[src/rtl/axis_n_way_adder.sv]
// N-channel stream adder: one FIFO per input channel, a join that sums the N heads
// (wrap or saturate), and an output FIFO carrying {overflow, result}.
module axis_n_way_adder #(
    parameter int width    = 4,
    parameter int depth    = 4,
    parameter int n_inputs = 3,
    parameter int saturate = 0
) (
    input  logic                      clk,
    input  logic                      rst,
    input  logic [n_inputs-1:0]       in_valid,
    output logic [n_inputs-1:0]       in_ready,
    input  logic [n_inputs*width-1:0] in_data,
    output logic                      sum_valid,
    input  logic                      sum_ready,
    output logic [width-1:0]          sum_data,
    output logic                      sum_sat
);

    localparam int aw = $clog2(depth);
    localparam int sw = width + $clog2(n_inputs);
    localparam logic [aw:0] ptr_one = 1;

    logic [n_inputs-1:0] in_empty;
    logic [width-1:0]    head [n_inputs];
    logic                fire;
    logic                out_full;

    for (genvar i = 0; i < n_inputs; i++) begin : g_in
        logic [width-1:0] mem [depth];
        logic [aw:0]      wr_ptr;
        logic [aw:0]      rd_ptr;
        logic             full;
        logic             push;

        // Extra pointer MSB distinguishes full from empty when the index bits match.
        assign full        = (wr_ptr[aw] != rd_ptr[aw]) && (wr_ptr[aw-1:0] == rd_ptr[aw-1:0]);
        assign in_empty[i] = (wr_ptr == rd_ptr);
        assign in_ready[i] = ~full;
        assign push        = in_valid[i] & ~full;
        assign head[i]     = mem[rd_ptr[aw-1:0]];

        always_ff @(posedge clk) begin
            if (rst) begin
                wr_ptr <= '0;
                rd_ptr <= '0;
            end else begin
                if (push) wr_ptr <= wr_ptr + ptr_one;
                if (fire) rd_ptr <= rd_ptr + ptr_one;
            end
        end

        // NOTE: storage arrays are not reset; the pointers alone define which entries are valid.
        always_ff @(posedge clk) begin
            if (push) mem[wr_ptr[aw-1:0]] <= in_data[i*width +: width];
        end
    end

    logic [sw-1:0]    full_sum;
    logic             ovf;
    logic [width-1:0] result;

    // NOTE: combinational blocks use blocking assignments and give every output a default
    // first, so the accumulation reads the value just written and no latch is inferred.
    always_comb begin
        full_sum = '0;
        for (int i = 0; i < n_inputs; i++) begin
            full_sum = full_sum + sw'(head[i]);
        end
        ovf    = |full_sum[sw-1:width];
        result = full_sum[width-1:0];
        if (saturate != 0 && ovf) result = '1;
    end

    assign fire = ~|in_empty & ~out_full;

    logic [width:0] out_mem [depth];
    logic [aw:0]    out_wr_ptr;
    logic [aw:0]    out_rd_ptr;
    logic           out_pop;

    assign out_full  = (out_wr_ptr[aw] != out_rd_ptr[aw]) &&
                       (out_wr_ptr[aw-1:0] == out_rd_ptr[aw-1:0]);
    assign sum_valid = (out_wr_ptr != out_rd_ptr);
    assign out_pop   = sum_valid & sum_ready;
    assign {sum_sat, sum_data} = out_mem[out_rd_ptr[aw-1:0]];

    always_ff @(posedge clk) begin
        if (rst) begin
            out_wr_ptr <= '0;
            out_rd_ptr <= '0;
        end else begin
            if (fire)    out_wr_ptr <= out_wr_ptr + ptr_one;
            if (out_pop) out_rd_ptr <= out_rd_ptr + ptr_one;
        end
    end

    always_ff @(posedge clk) begin
        if (fire) out_mem[out_wr_ptr[aw-1:0]] <= {ovf, result};
    end

endmodule
[config.mk]
export PLATFORM = ihp-sg13g2
export DESIGN_NAME = axis_n_way_adder
export DESIGN_NICKNAME = d
export VERILOG_FILES = /design/src/rtl/axis_n_way_adder.sv
export SDC_FILE = /design/constraint.sdc
export NUM_CORES = 1
export LEC_CHECK = 0
export BUFFER_PORTS_ARGS = -buffer_cell sg13g2_buf_4
export CAP_MARGIN = 20
export CORE_MARGIN = 25
export CORE_UTILIZATION = 46
export DETAILED_ROUTE_END_ITERATION = 8
export GPL_TIMING_DRIVEN = 0
export PLACE_DENSITY = 0.75
export RECOVER_POWER = 100
export SLEW_MARGIN = 25
export SYNTH_ARGS = -nofsm -noshare
export SYNTH_HDL_FRONTEND = slang
export SYNTH_SLANG_ARGS = --single-unit
[constraint.sdc]
create_clock -name clk -period 1.7 [get_ports clk]
set_input_delay 0.255 -clock clk [delete_from_list [all_inputs] [get_ports clk]]
set_output_delay 0.255 -clock clk [all_outputs]
set_load 0.02 [all_outputs]
[ihp-sg13g2_excerpts/config.mk]
# From ihp-sg13g2/config.mk (excerpt)
# A value set with ?= is a default, which the design's own settings replace.
export DONT_USE_CELLS += \
sg13g2_lgcp_1 \
sg13g2_sighold \
sg13g2_slgcp_1 \
sg13g2_dfrbp_2
export IO_PLACER_V ?= Metal2
export IO_PLACER_H ?= Metal3
export CORE_MARGIN ?= 17.5
export PLACE_DENSITY ?= 0.65
export MIN_ROUTING_LAYER    ?= Metal2
export MAX_ROUTING_LAYER    ?= Metal5
[ihp-sg13g2_excerpts/tech.lef]
# From ihp-sg13g2/lef/sg13g2_tech.lef (excerpt)
LAYER Metal1
  TYPE ROUTING ;
  DIRECTION HORIZONTAL ;
  PITCH 0.42 ;
  WIDTH 0.16 ;
END Metal1
LAYER Metal2
  TYPE ROUTING ;
  DIRECTION VERTICAL ;
  PITCH 0.48 ;
  WIDTH 0.20 ;
END Metal2
LAYER Metal3
  TYPE ROUTING ;
  DIRECTION HORIZONTAL ;
  PITCH 0.42 ;
  WIDTH 0.20 ;
END Metal3
LAYER Metal4
  TYPE ROUTING ;
  DIRECTION VERTICAL ;
  PITCH 0.48 ;
  WIDTH 0.20 ;
END Metal4
LAYER Metal5
  TYPE ROUTING ;
  DIRECTION HORIZONTAL ;
  PITCH 0.42 ;
  WIDTH 0.20 ;
END Metal5
# From ihp-sg13g2/lef/sg13g2_stdcell.lef (excerpt)
SITE CoreSite
  CLASS CORE ;
  SIZE 0.48 BY 3.78 ;
END CoreSite
[ihp-sg13g2_excerpts/setRC.tcl]
# From ihp-sg13g2/setRC.tcl (excerpt)
# kohm/um and pF/um, for estimates until the routed wires are extracted.
set_layer_rc -layer Metal2 -resistance 2.53519E-03 -capacitance 1.69121E-04
set_layer_rc -layer Metal3 -resistance 1.54329E-03 -capacitance 1.82832E-04
set_layer_rc -layer Metal4 -resistance 6.31424E-04 -capacitance 1.66454E-04
set_layer_rc -layer Metal5 -resistance 6.84051E-04 -capacitance 8.57431E-05
set_wire_rc -signal -resistance 2.07259E-03 -capacitance 1.73072E-04
set_wire_rc -clock -resistance 2.48603E-03 -capacitance 1.44812E-04
[ihp-sg13g2_excerpts/cells.lib]
/* Parts of the Liberty data used for synthesis and timing (excerpt, values as in the source). It
   holds, for a selection of cell families, the type with the most total area after synthesis of run
   1. It also covers part of the worst setup path after layout of run 1. Delay tables are given for
   some arcs of that path. Where several tables fit an arc's edges, the slowest sets its delay;
   tables that set no delay on this path are left out. Further tables are examples, with their first
   few index points only. Everything else is left out. */
/* ihp-sg13g2/lib/sg13g2_stdcell_typ_1p20V_25C.lib */
library (sg13g2_stdcell_typ_1p20V_25C) {
  delay_model : table_lookup;
  capacitive_load_unit (1,pf);
  leakage_power_unit : "1pW";
  time_unit : "1ns";
  voltage_unit : "1V";
  nom_temperature : 25;
  nom_voltage : 1.2;
  operating_conditions (sg13g2_stdcell_typ_1p20V_25C) {
    process : 1;
    temperature : 25;
    voltage : 1.2;
  }
  lu_table_template (TIMING_DELAY_7x7ds1) {
    variable_1 : input_net_transition;
    variable_2 : total_output_net_capacitance;
  }
  power_lut_template (passive_POWER_7x1ds1) {
    variable_1 : input_transition_time;
  }
  cell (sg13g2_a22oi_1) {
    area : 10.8486;
    pin (Y) {
      direction : "output";
      function : "!((A1*A2)+(B1*B2))";
      timing () {
        related_pin : "B1";
        timing_sense : negative_unate;
        timing_type : combinational;
        when : "(A1 * !A2)";
        cell_rise (TIMING_DELAY_7x7ds1) {
          index_1 ("0.0186, 0.0966, 0.174, 0.3294, 0.6408, 1.263, 2.5074");
          index_2 ("0.001, 0.0234, 0.039, 0.0648, 0.108, 0.18, 0.3");
          values ( \
            "0.0570122, 0.189285, 0.279486, 0.428416, 0.677611, 1.09264, 1.78424", \
            "0.0875936, 0.225227, 0.315707, 0.46484, 0.714441, 1.12967, 1.82213", \
            "0.108453, 0.259634, 0.350844, 0.499918, 0.749359, 1.16515, 1.85599", \
            "0.1374, 0.321113, 0.41991, 0.572738, 0.822456, 1.23777, 1.92887", \
            "0.176961, 0.416226, 0.535882, 0.70812, 0.969771, 1.38781, 2.07851", \
            "0.227735, 0.547114, 0.701041, 0.916426, 1.22169, 1.67299, 2.37297", \
            "0.292571, 0.718108, 0.926576, 1.20906, 1.60081, 2.14383, 2.92616" \
          );
        }
      }
    }
    pin (A1) {
      direction : "input";
      capacitance : 0.00310361;
    }
    pin (A2) {
      direction : "input";
      capacitance : 0.00309569;
    }
    pin (B1) {
      direction : "input";
      capacitance : 0.00303787;
    }
    pin (B2) {
      direction : "input";
      capacitance : 0.00301539;
    }
  }
  cell (sg13g2_buf_16) {
    area : 45.36;
    pin (X) {
      direction : "output";
      function : "A";
      timing () {
        related_pin : "A";
        timing_sense : positive_unate;
        timing_type : combinational;
        cell_rise (TIMING_DELAY_7x7ds1) {
          index_1 ("0.0186, 0.0966, 0.174, 0.3294, 0.6408, 1.263, 2.5074");
          index_2 ("0.001, 0.3744, 0.624, 1.0368, 1.728, 2.88, 4.8");
          values ( \
            "0.0559696, 0.129942, 0.174003, 0.246122, 0.366899, 0.567565, 0.901839", \
            "0.09361, 0.168776, 0.212744, 0.284899, 0.405533, 0.606663, 0.940961", \
            "0.118026, 0.195208, 0.238981, 0.311206, 0.431669, 0.632459, 0.966917", \
            "0.153532, 0.234971, 0.278392, 0.350112, 0.470125, 0.670778, 1.00496", \
            "0.20233, 0.294003, 0.336776, 0.408536, 0.527923, 0.72739, 1.06152", \
            "0.267844, 0.375442, 0.419163, 0.490642, 0.60992, 0.808407, 1.14129", \
            "0.357741, 0.487835, 0.534002, 0.609052, 0.728364, 0.926306, 1.25873" \
          );
        }
      }
    }
    pin (A) {
      direction : "input";
      capacitance : 0.0170499;
    }
  }
  cell (sg13g2_dfrbpq_1) {
    area : 48.9888;
    cell_leakage_power : 510.516;
    pin (Q) {
      direction : "output";
      function : "IQ";
    }
    pin (CLK) {
      direction : "input";
      capacitance : 0.00276968;
      internal_power () {
        rise_power (passive_POWER_7x1ds1) {
          index_1 ("0.0186, 0.0966, 0.174");
          values ( \
            "0.0110468, 0.0106605, 0.0106869" \
          );
        }
      }
    }
    pin (D) {
      direction : "input";
      capacitance : 0.00141962;
    }
    pin (RESET_B) {
      direction : "input";
      capacitance : 0.00508666;
    }
    ff (IQ,IQN) {
      clear : "RESET_B'";
      clocked_on : "CLK";
      next_state : "D";
    }
  }
  cell (sg13g2_mux2_1) {
    area : 18.144;
    cell_leakage_power : 246.339;
    pin (X) {
      direction : "output";
      function : "(!S*A0)+(S*A1)";
    }
    pin (A0) {
      direction : "input";
      capacitance : 0.00278055;
    }
    pin (A1) {
      direction : "input";
      capacitance : 0.00288461;
    }
    pin (S) {
      direction : "input";
      capacitance : 0.00505031;
    }
  }
  cell (sg13g2_xnor2_1) {
    area : 14.5152;
    cell_leakage_power : 194.767;
    pin (Y) {
      direction : "output";
      function : "!(A^B)";
      timing () {
        related_pin : "A";
        timing_sense : positive_unate;
        timing_type : combinational;
        when : "B";
        cell_fall (TIMING_DELAY_7x7ds1) {
          index_1 ("0.0186, 0.0966, 0.174, 0.3294, 0.6408, 1.263, 2.5074");
          index_2 ("0.001, 0.0234, 0.039, 0.0648, 0.108, 0.18, 0.3");
          values ( \
            "0.071193, 0.16795, 0.232227, 0.338121, 0.51493, 0.809684, 1.30039", \
            "0.106734, 0.203694, 0.26812, 0.374088, 0.551458, 0.84564, 1.33683", \
            "0.130174, 0.227612, 0.291968, 0.397946, 0.575111, 0.869976, 1.36067", \
            "0.163839, 0.262362, 0.326809, 0.43271, 0.609731, 0.904456, 1.39557", \
            "0.210486, 0.31224, 0.376005, 0.482153, 0.658833, 0.953468, 1.44452", \
            "0.269102, 0.378545, 0.442499, 0.54727, 0.723865, 1.01858, 1.50942", \
            "0.341313, 0.465667, 0.529794, 0.635591, 0.811128, 1.10565, 1.59615" \
          );
        }
      }
    }
    pin (A) {
      direction : "input";
      capacitance : 0.00562179;
    }
    pin (B) {
      direction : "input";
      capacitance : 0.00508831;
    }
  }
}
# The excerpt's cells in the synthesized netlist of run 1
# cell_type count total_area_um2
set synth_cells_by_type {}
lappend synth_cells_by_type {dfrbpq_1 100 4898.9}
lappend synth_cells_by_type {mux2_1 60 1088.6}
lappend synth_cells_by_type {xnor2_1 28 406.4}
lappend synth_cells_by_type {a22oi_1 5 54.2}
lappend synth_cells_by_type {buf_16 1 45.4}
lappend synth_cells_by_type {{other types (24)} 190 2269.8}
lappend synth_cells_by_type {{all cells} 384 8763.4}

# Slew, load and delay along the final worst setup path of run 1
# Extracted parasitics: loads include the wires, and delays are computed at the effective capacitance, not at the whole load.
dict set report layout_launch {
  path_kind {register to register}
  launch_clk_at_ns 0.3429
}
# cell_type pins edges input_wire_delay_ns input_transition_ns output_load_pF cell_delay_ns
set layout_path_arcs {}
lappend layout_path_arcs {dfrbpq_1 CLK->Q rise->rise 0.0000 0.0359 0.0182 0.2146}
lappend layout_path_arcs {buf_16 A->X rise->rise 0.0001 0.0814 0.0489 0.0957}
lappend layout_path_arcs {mux4_1 S0->X rise->fall 0.0010 0.0283 0.0251 0.2847}
lappend layout_path_arcs {xnor2_1 A->Y fall->fall 0.0009 0.1033 0.0064 0.1323}
lappend layout_path_arcs {xnor2_1 A->Y fall->rise 0.0001 0.0637 0.0160 0.1606}
lappend layout_path_arcs {a21o_1 A1->X rise->rise 0.0002 0.1618 0.0043 0.1486}
lappend layout_path_arcs {buf_4 A->X rise->rise 0.0000 0.0360 0.0209 0.0964}
lappend layout_path_arcs {nand3_1 C->Y rise->fall 0.0002 0.0374 0.0210 0.1853}
lappend layout_path_arcs {a22oi_1 B1->Y fall->rise 0.0003 0.2163 0.0023 0.1259}
dict set report layout_path_end {
  arrival_ns 1.7898
  t_required_ns 1.9084
  path_slack_ns 0.1186
}

==> results of run 1 <==
-- placed cells by master (no fill, tap or decap), drive strengths merged --
cell type,instances
a22oi,5
nand4,9
buf,81
dfrbpq,100
nand2,20
xnor2,28
xor2,17
mux4,17
inv,16
a21oi,7
nor2,29
or2,4
and3,2
nor3,5
and2,4
nor2b,2
o21ai,4
nand3,18
a21o,3
tiehi,100
and4,1
nand3b,8
nand2b,2
mux2,60
-- worst max-delay path: stages, from the launching register on --
cell	delay [ns]
dfrbpq_1	0.21
buf_16	0.10
mux4_1	0.28
xnor2_1	0.13
xnor2_1	0.16
a21o_1	0.15
buf_4	0.10
nand3_1	0.19
a22oi_1	0.13
-- what timing repair did --
action | in CTS | in global routing
gates resized for setup | 0 | 2
setup buffers | 0 | 1
setup endpoints to repair | 0 | 7
-- kinds of logic (layout without fill, tap and decap cells) --
family,after synthesis,in the layout,synth area share
compound gates,19,19,0.0219
xor+xnor,45,45,0.0745
buf+inv,38,97,0.0406
flops,100,100,0.559
mux,77,77,0.198
other cells,1,100,0.000828
simple gates,104,104,0.105
-- routing by layer --
metal,vias to the layer above,GRT usage,share of wire
Metal3,35,0.0740,0.41
Metal1,1639,-,-
Metal2,1300,0.134,0.57
Metal4,0,0,0.017
Metal5,-,0,0
-- area by class of cell --
type / instances / area [um^2]
clock inverter: 12 / 65.3
fill: 979 / 8400
tie: 100 / 726
timing repair buffer: 30 / 336
clock buffer: 17 / 392
buffer: 34 / 332
multi-input combinational: 245 / 3510
sequential: 100 / 4900
inverter: 4 / 21.8
-- worst max path at each step --
| stage | startpoint | end |
|---|---|---|
| 6_report | flop | out_mem[1][4]$_DFFE_PP_ |
| 5_1_grt | flop | out_mem[1][4]$_DFFE_PP_ |
| 4_1_cts | flop | out_mem[1][4]$_DFFE_PP_ |
| 3_5_place_dp | flop | out_mem[1][4]$_DFFE_PP_ |
| 3_3_place_gp | flop | out_mem[3][4]$_DFFE_PP_ |
| 2_1_floorplan | flop | out_mem[1][4]$_DFFE_PP_ |
-- power by group --
group          total, mW  switching [mW]  internal (mW)
sequential          4.08           0.177           3.90
clock               1.31           0.577          0.732
combinational       1.30           0.630          0.668
-- stage by stage --
step / instances / TNS [ns] / hold slack, ns / total power, mW
final: 542 / 0 / 0.111 / 6.69
after global routing: 542 / -0.000344 / 0.0781 / 6.99
after CTS: 541 / 0 / 0.0921 / 6.78
after detailed placement: 512 / 0 / 0.294 / 5.46
after global placement: 508 / 0 / 0.294 / 5.40
after floorplan: 483 / 0 / 0.275 / 5.09
-- sequential cells by signal (all words and copies together), names as in the netlist, named ones only --
name / cells
out_wr_ptr: 3
g_in.wr_ptr: 9
g_in.mem: 48
g_in.rd_ptr: 9
out_rd_ptr: 3
out_mem: 20
==> results by group, run 1 <==
Run status
  – Outcome: finished with violations
  – Failing checks: fanout limit

Global routing
  – Largest net degree at the start of global routing: 17
  – Initial antenna violation count: 0
  – Global Route Usage Sum: 0.0504
  – Vias in the first global route: 3157
  – First-pass GRT wire length: 20300 um
  – Gr ovfl total: 0

Final layout
  – Nets: 550
  – Post-route cell area: 10300 um^2
  – Synth-to-layout area growth: 17.3%
  – Post-layout util: 0.550
  – Fraction of layout cells with a size suffix above 1: 0.0756
  – Number of diodes: 0

Die
  – Initial core utilization: 0.469
  – Boundary Pins: 27
  – Overall die width: 188 um
  – Die Y: 188 um
  – Die area: 35400 um^2
  – Core area: 18700 um^2
  – Well Taps: 0
  – Row cnt: 36

STA
  – Final Cycle Share: 0.930
  – Setup slack after layout: 0.119 ns
  – Fmax: 632 MHz
  – Min Tclk post-route: 1.58 ns
  – Slew at the pin closest to its max-slew limit: 0.393 ns
  – Max-fanout violation count: 1
  – Final-report setup violation count: 0
  – Slew Viols, Final: 0
  – Hold Fails Final Rpt: 0
  – Setup Skew: 0.00471 ns
  – Worst relative slew slack: 0.843

Place
  – Pre-CTS worst setup slack: 0.0777 ns
  – Gp weighted congestion: 0.463
  – Placement Cell Area: 9870 um^2
  – DP HPWL: 9830 um
  – Number of port buffers: 25

Detailed routing
  – Metal4 wire length: 215 um
  – Metal2 WL: 7170 um
  – Detailed Routing Iterations Pass 1: 4
  – Initial detailed-routing violation count: 114
  – Via count: 2974
  – DR WL Metal3: 5110 um
  – DRC errors left: 0
  – Vias per cell: 5.49
  – Final ANT Viol Nets: 0
  – Routed length per instance: 23.1 um
  – Final WL: 12500 um

Synthesis
  – Library cells used by synthesis: 29
  – Commonest register cell after synthesis: dfrbpq_1
  – Syn_area_per_cell: 22.8 um^2
  – Post-Syn Area: 8760 um^2
  – Syn. warnings: 1
  – Synth area leaders: dfrbpq_1, mux2_1, mux4_1, xnor2_1, xor2_1
  – Mapped Cells: 384
  – Most frequent cells after synthesis: dfrbpq_1, mux2_1, nor2_1, buf_1, xnor2_1
  – Biggest area consumer among synthesized cells: dfrbpq_1
  – Sequential cell area fraction in the yosys report: 0.559
  – Count leader, synth: dfrbpq_1
  – Number of synthesized register bits: 100
  – Top-area cell type share of the netlist area: 0.559

Setup path
  – FF-to-FF End: out_mem[1][4]$_DFFE_PP_
  – Setup CP Type: reg -> reg
  – Startpoint types: flop
  – Crit Path Max Fanout: 5
  – Data required, critical path: 1.91 ns
  – Reg2Reg Depth: 8
  – CP arrival: 1.79 ns
  – CP Capture Type: flop
  – Flop2flop setup slack: 0.12 ns

CTS
  – Clock tree buffer depth: 2
  – CTS tree: built
  – CTS Buf Count: 17
  – Cts hold-fix bufs: 0
  – Num Clock Sinks: 100
  – Clock-pin slew on the worst setup and hold paths: 0.04 ns
  – CTS H-tree depth: 4
  – Worst skew pair latency: 0.34 ns
  – Root buf cell: buf_4

Flow run
  – Max Cap Viol: 0

Worst hold path
  – Hold_sp: rst
  – Hold Path Depth: 2
  – WHS Endpoint: g_in[0].wr_ptr[1]$_SDFFE_PP0P_
  – Class of the worst hold path: in -> reg

Power
  – Leakage: 585 nW
  – Peak supply drop: 6460 uV
  – P per Cell Area: 650 nW/um^2
No activity file was read; power rests on OpenSTA's default activity.
==> inputs of run 2 (changes only) <==
--- a/config.mk
+++ b/config.mk
@@ -5,10 +5,12 @@
 export SDC_FILE = /design/constraint.sdc
 export NUM_CORES = 1
 export LEC_CHECK = 0
+export ABC_AREA = 1
 export BUFFER_PORTS_ARGS = -buffer_cell sg13g2_buf_4
 export CAP_MARGIN = 20
 export CORE_MARGIN = 25
 export CORE_UTILIZATION = 46
+export CTS_BUF_LIST = sg13g2_buf_4 sg13g2_buf_8
 export DETAILED_ROUTE_END_ITERATION = 8
 export GPL_TIMING_DRIVEN = 0
 export PLACE_DENSITY = 0.75
==> constraint.sdc (replaced) <==
create_clock -name clk -period 1.7 [get_ports clk]
set_input_delay 0.255 -clock clk [delete_from_list [all_inputs] [get_ports clk]]
set_output_delay 0.255 -clock clk [all_outputs]
set_load 0.005 [all_outputs]
==> run 2 against run 1 <==
  * Total power is 2.4% lower
  * Maximum frequency is 1.7% higher
  * Clock power hardly changed
  * Non-clock buffer count is 6 lower
  * Highest routed layer unchanged
  * Largest cell class unchanged
  * First-iteration DRC count is 85% higher
  * Final area is 6.9% higher
  * Area after synthesis is 6.7% higher
  * Worst setup slack better by 0.027 ns
  * Clock-buffer cell count stayed put
  * Via count is 37% higher
  * The flow still finishes with violations (fanout limit)
==> results by group, run 2 <==
STA
  – Slew Viols, Final: 0
  – Setup slack after layout: 0.145 ns
  – Hold Fails Final Rpt: 0
  – Min Tclk post-route: 1.55 ns
  – Final-report setup violation count: 0
  – Worst relative slew slack: 0.890
  – RSZ-0062 raised after global routing: no
  – Setup Skew: 0.00512 ns
  – Slew at the pin closest to its max-slew limit: 0.276 ns
  – TNS Setup: 0 ns
  – Max-fanout violation count: 1
  – Fmax: 643 MHz
  – Final Cycle Share: 0.915

Global routing
  – Metal3 usage: 0.0852
  – Gr ovfl total: 0
  – Initial antenna violation count: 0
  – Metal2 GRT Util: 0.149
  – Vias in the first global route: 4125
  – Largest net degree at the start of global routing: 17
  – First-pass GRT wire length: 24500 um
  – Grt peak-use layer: Metal2
  – Global Route Usage Sum: 0.0567
  – Grt Metal4 use: 0

Run status
  – Outcome: finished with violations
  – Failing checks: fanout limit

Detailed routing
  – Metal4 wire length: 254 um
  – Final ANT Viol Nets: 0
  – Detailed Routing Iterations Pass 1: 4
  – Via count: 4070
  – DR WL Metal3: 5950 um
  – Initial detailed-routing violation count: 211
  – Metal2 WL: 8470 um
  – Final WL: 14700 um
  – Routed length per instance: 19.0 um
  – DRC errors left: 0
  – Vias per cell: 5.26

Die
  – Die area: 37100 um^2
  – Boundary Pins: 27
  – Overall die width: 193 um
  – Initial core utilization: 0.471
  – Die Y: 193 um
  – Core area: 19900 um^2
  – Well Taps: 0
  – Row cnt: 37

Synthesis
  – Commonest register cell after synthesis: dfrbpq_1
  – Syn_area_per_cell: 15.4 um^2
  – Library cells used by synthesis: 29
  – Count leader, synth: nand2_1
  – Synth area leaders: dfrbpq_1, nand2_1, o21ai_1, nand3_1, nor2_1
  – Number of synthesized register bits: 100
  – Mapped Cells: 609
  – Biggest area consumer among synthesized cells: dfrbpq_1
  – Most frequent cells after synthesis: nand2_1, dfrbpq_1, inv_1, o21ai_1
  – Top-area cell type share of the netlist area: 0.524
  – Sequential cell area fraction in the yosys report: 0.524
  – Post-Syn Area: 9360 um^2
  – Syn. warnings: 1

Power
  – Peak supply drop: 9110 uV
  – Psw: 1.42 mW
  – Leakage: 605 nW
  – Internal power: 5.11 mW
  – Clk network pwr share: 0.206
  – Switching fraction of total power: 0.217
  – Comb pwr share: 0.183
  – Total chip power: 6.52 mW
  – P per Cell Area: 594 nW/um^2
  – Sequential share of power: 0.611

CTS
  – CTS H-tree depth: 4
  – Root buf cell: buf_8
  – CTS Buf Count: 17
  – Num Clock Sinks: 100
  – Clock tree buffer depth: 2
  – CTS tree: built
  – Worst skew pair latency: 0.23 ns
  – Cts hold-fix bufs: 0
  – Clock-pin slew on the worst setup and hold paths: 0.03 ns

Flow run
  – Max Cap Viol: 0

Final layout
  – Post-route cell area: 11000 um^2
  – Commonest non-fill, non-tap cell in the layout: nand2_1
  – Most frequent cells in the layout: nand2_1, dfrbpq_1, tiehi
  – Max reg flops: 48
  – Nets: 782
  – Post-layout util: 0.553
  – Synth-to-layout area growth: 17.5%
  – Fraction of layout cells with a size suffix above 1: 0.105
  – Number of diodes: 0

Worst hold path
  – Hold_sp: rst
  – WHS Endpoint: g_in[1].rd_ptr[0]$_SDFFE_PP0P_
  – Hold Path Depth: 2
  – Class of the worst hold path: in -> reg

Place
  – Number of port buffers: 25
  – Pre-CTS worst setup slack: 0.0903 ns
  – Gp weighted congestion: 0.477
  – DP HPWL: 11800 um
  – Placement Cell Area: 10500 um^2

Setup path
  – Reg2Reg Depth: 13
  – Data required, critical path: 1.81 ns
  – Setup CP Type: reg -> reg
  – Startpoint types: flop
  – CP Capture Type: flop
  – Flop2flop setup slack: 0.15 ns
  – CP arrival: 1.67 ns
  – FF-to-FF End: out_mem[2][3]$_DFFE_PP_
  – Crit Path Max Fanout: 8
-- run 2: cell count changes in the layout (fill, tap and decap cells not counted), sizes merged, moves of 15 or more --
cell and change:
nand2 +147, inv +56, mux2 -56, o21ai +48
a21oi +28, nor3 +25, nand3 +24, nor2 +21
mux4 -17, buf -15
-- run 2: cell type report --
cell class	count	area [um^2]
clock inverter	12	65.3
tie	100	726
multi-input combinational	427	3740
clock buffer	17	401
inverter	60	386
sequential	100	4900
fill	1130	8880
timing repair buffer	37	463
buffer	21	308
-- run 2: how the worst max path moves through the flow --
stage,to,slack [ns],cells after the start
after global routing,out_mem[1][3]$_DFFE_PP_,0.0004,13
after CTS,out_mem[2][4]$_DFFE_PP_,0.07,13
final,out_mem[2][3]$_DFFE_PP_,0.15,13
after detailed placement,out_mem[2][4]$_DFFE_PP_,0.09,13
after global placement,out_mem[0][4]$_DFFE_PP_,0.39,12
after floorplan,out_mem[0][4]$_DFFE_PP_,0.51,12
-- run 2: timing repair --
item / in CTS / in global routing
setup endpoints to repair: 0 / 13
setup buffers: 0 / 1
resized for setup: 0 / 3
-- run 2: metal layers --
metal / up-vias / part of all wire
Metal1: 2251 / -
Metal2: 1770 / 0.58
Metal3: 49 / 0.41
Metal4: 0 / 0.017
Metal5: - / 0
-- run 2: cells by family (layout without fill, tap and decap cells) --
| logic type | Yosys count | in the layout | synth area share |
|---|---|---|---|
| and+or+nand+nor | 313 | 313 | 0.274 |
| DFF | 100 | 100 | 0.524 |
| AOI/OAI and AO/OA | 93 | 93 | 0.0925 |
| buffers and inverters | 81 | 147 | 0.0745 |
| xor gates and xnor gates | 17 | 17 | 0.0264 |
| muxes | 4 | 4 | 0.00776 |
| other | 1 | 100 | 0.000776 |
-- run 2: critical path: stages, from the launching register on --
cell and delay (ns):
dfrbpq_1 0.19, buf_8 0.08, buf_1 0.20, nand2_1 0.10, nand3_1 0.06, nand2_1 0.12, inv_1 0.11, nand3_1 0.10
nand2_1 0.04, nand2_1 0.10, o21ai_1 0.14, nand2_2 0.09, nand3_1 0.05, nand2_1 0.05
-- run 2: power by group through the flow --
stage                     clock (mW)  sequential [mW]  combinational [mW]
after global routing            1.46             4.03                1.36
after global placement             0             4.01                1.15
after detailed placement           0             4.02                1.20
after floorplan                    0             3.96               0.887
final                           1.34             3.99                1.19
after CTS                       1.38             3.99                1.21
-- run 2: through the flow --
step                std cells  hold WS (ns)
floorplan                 708         0.268
global placement          733         0.279
detailed placement        744         0.282
CTS                       773         0.222
global route              774         0.231
finish                    774         0.247
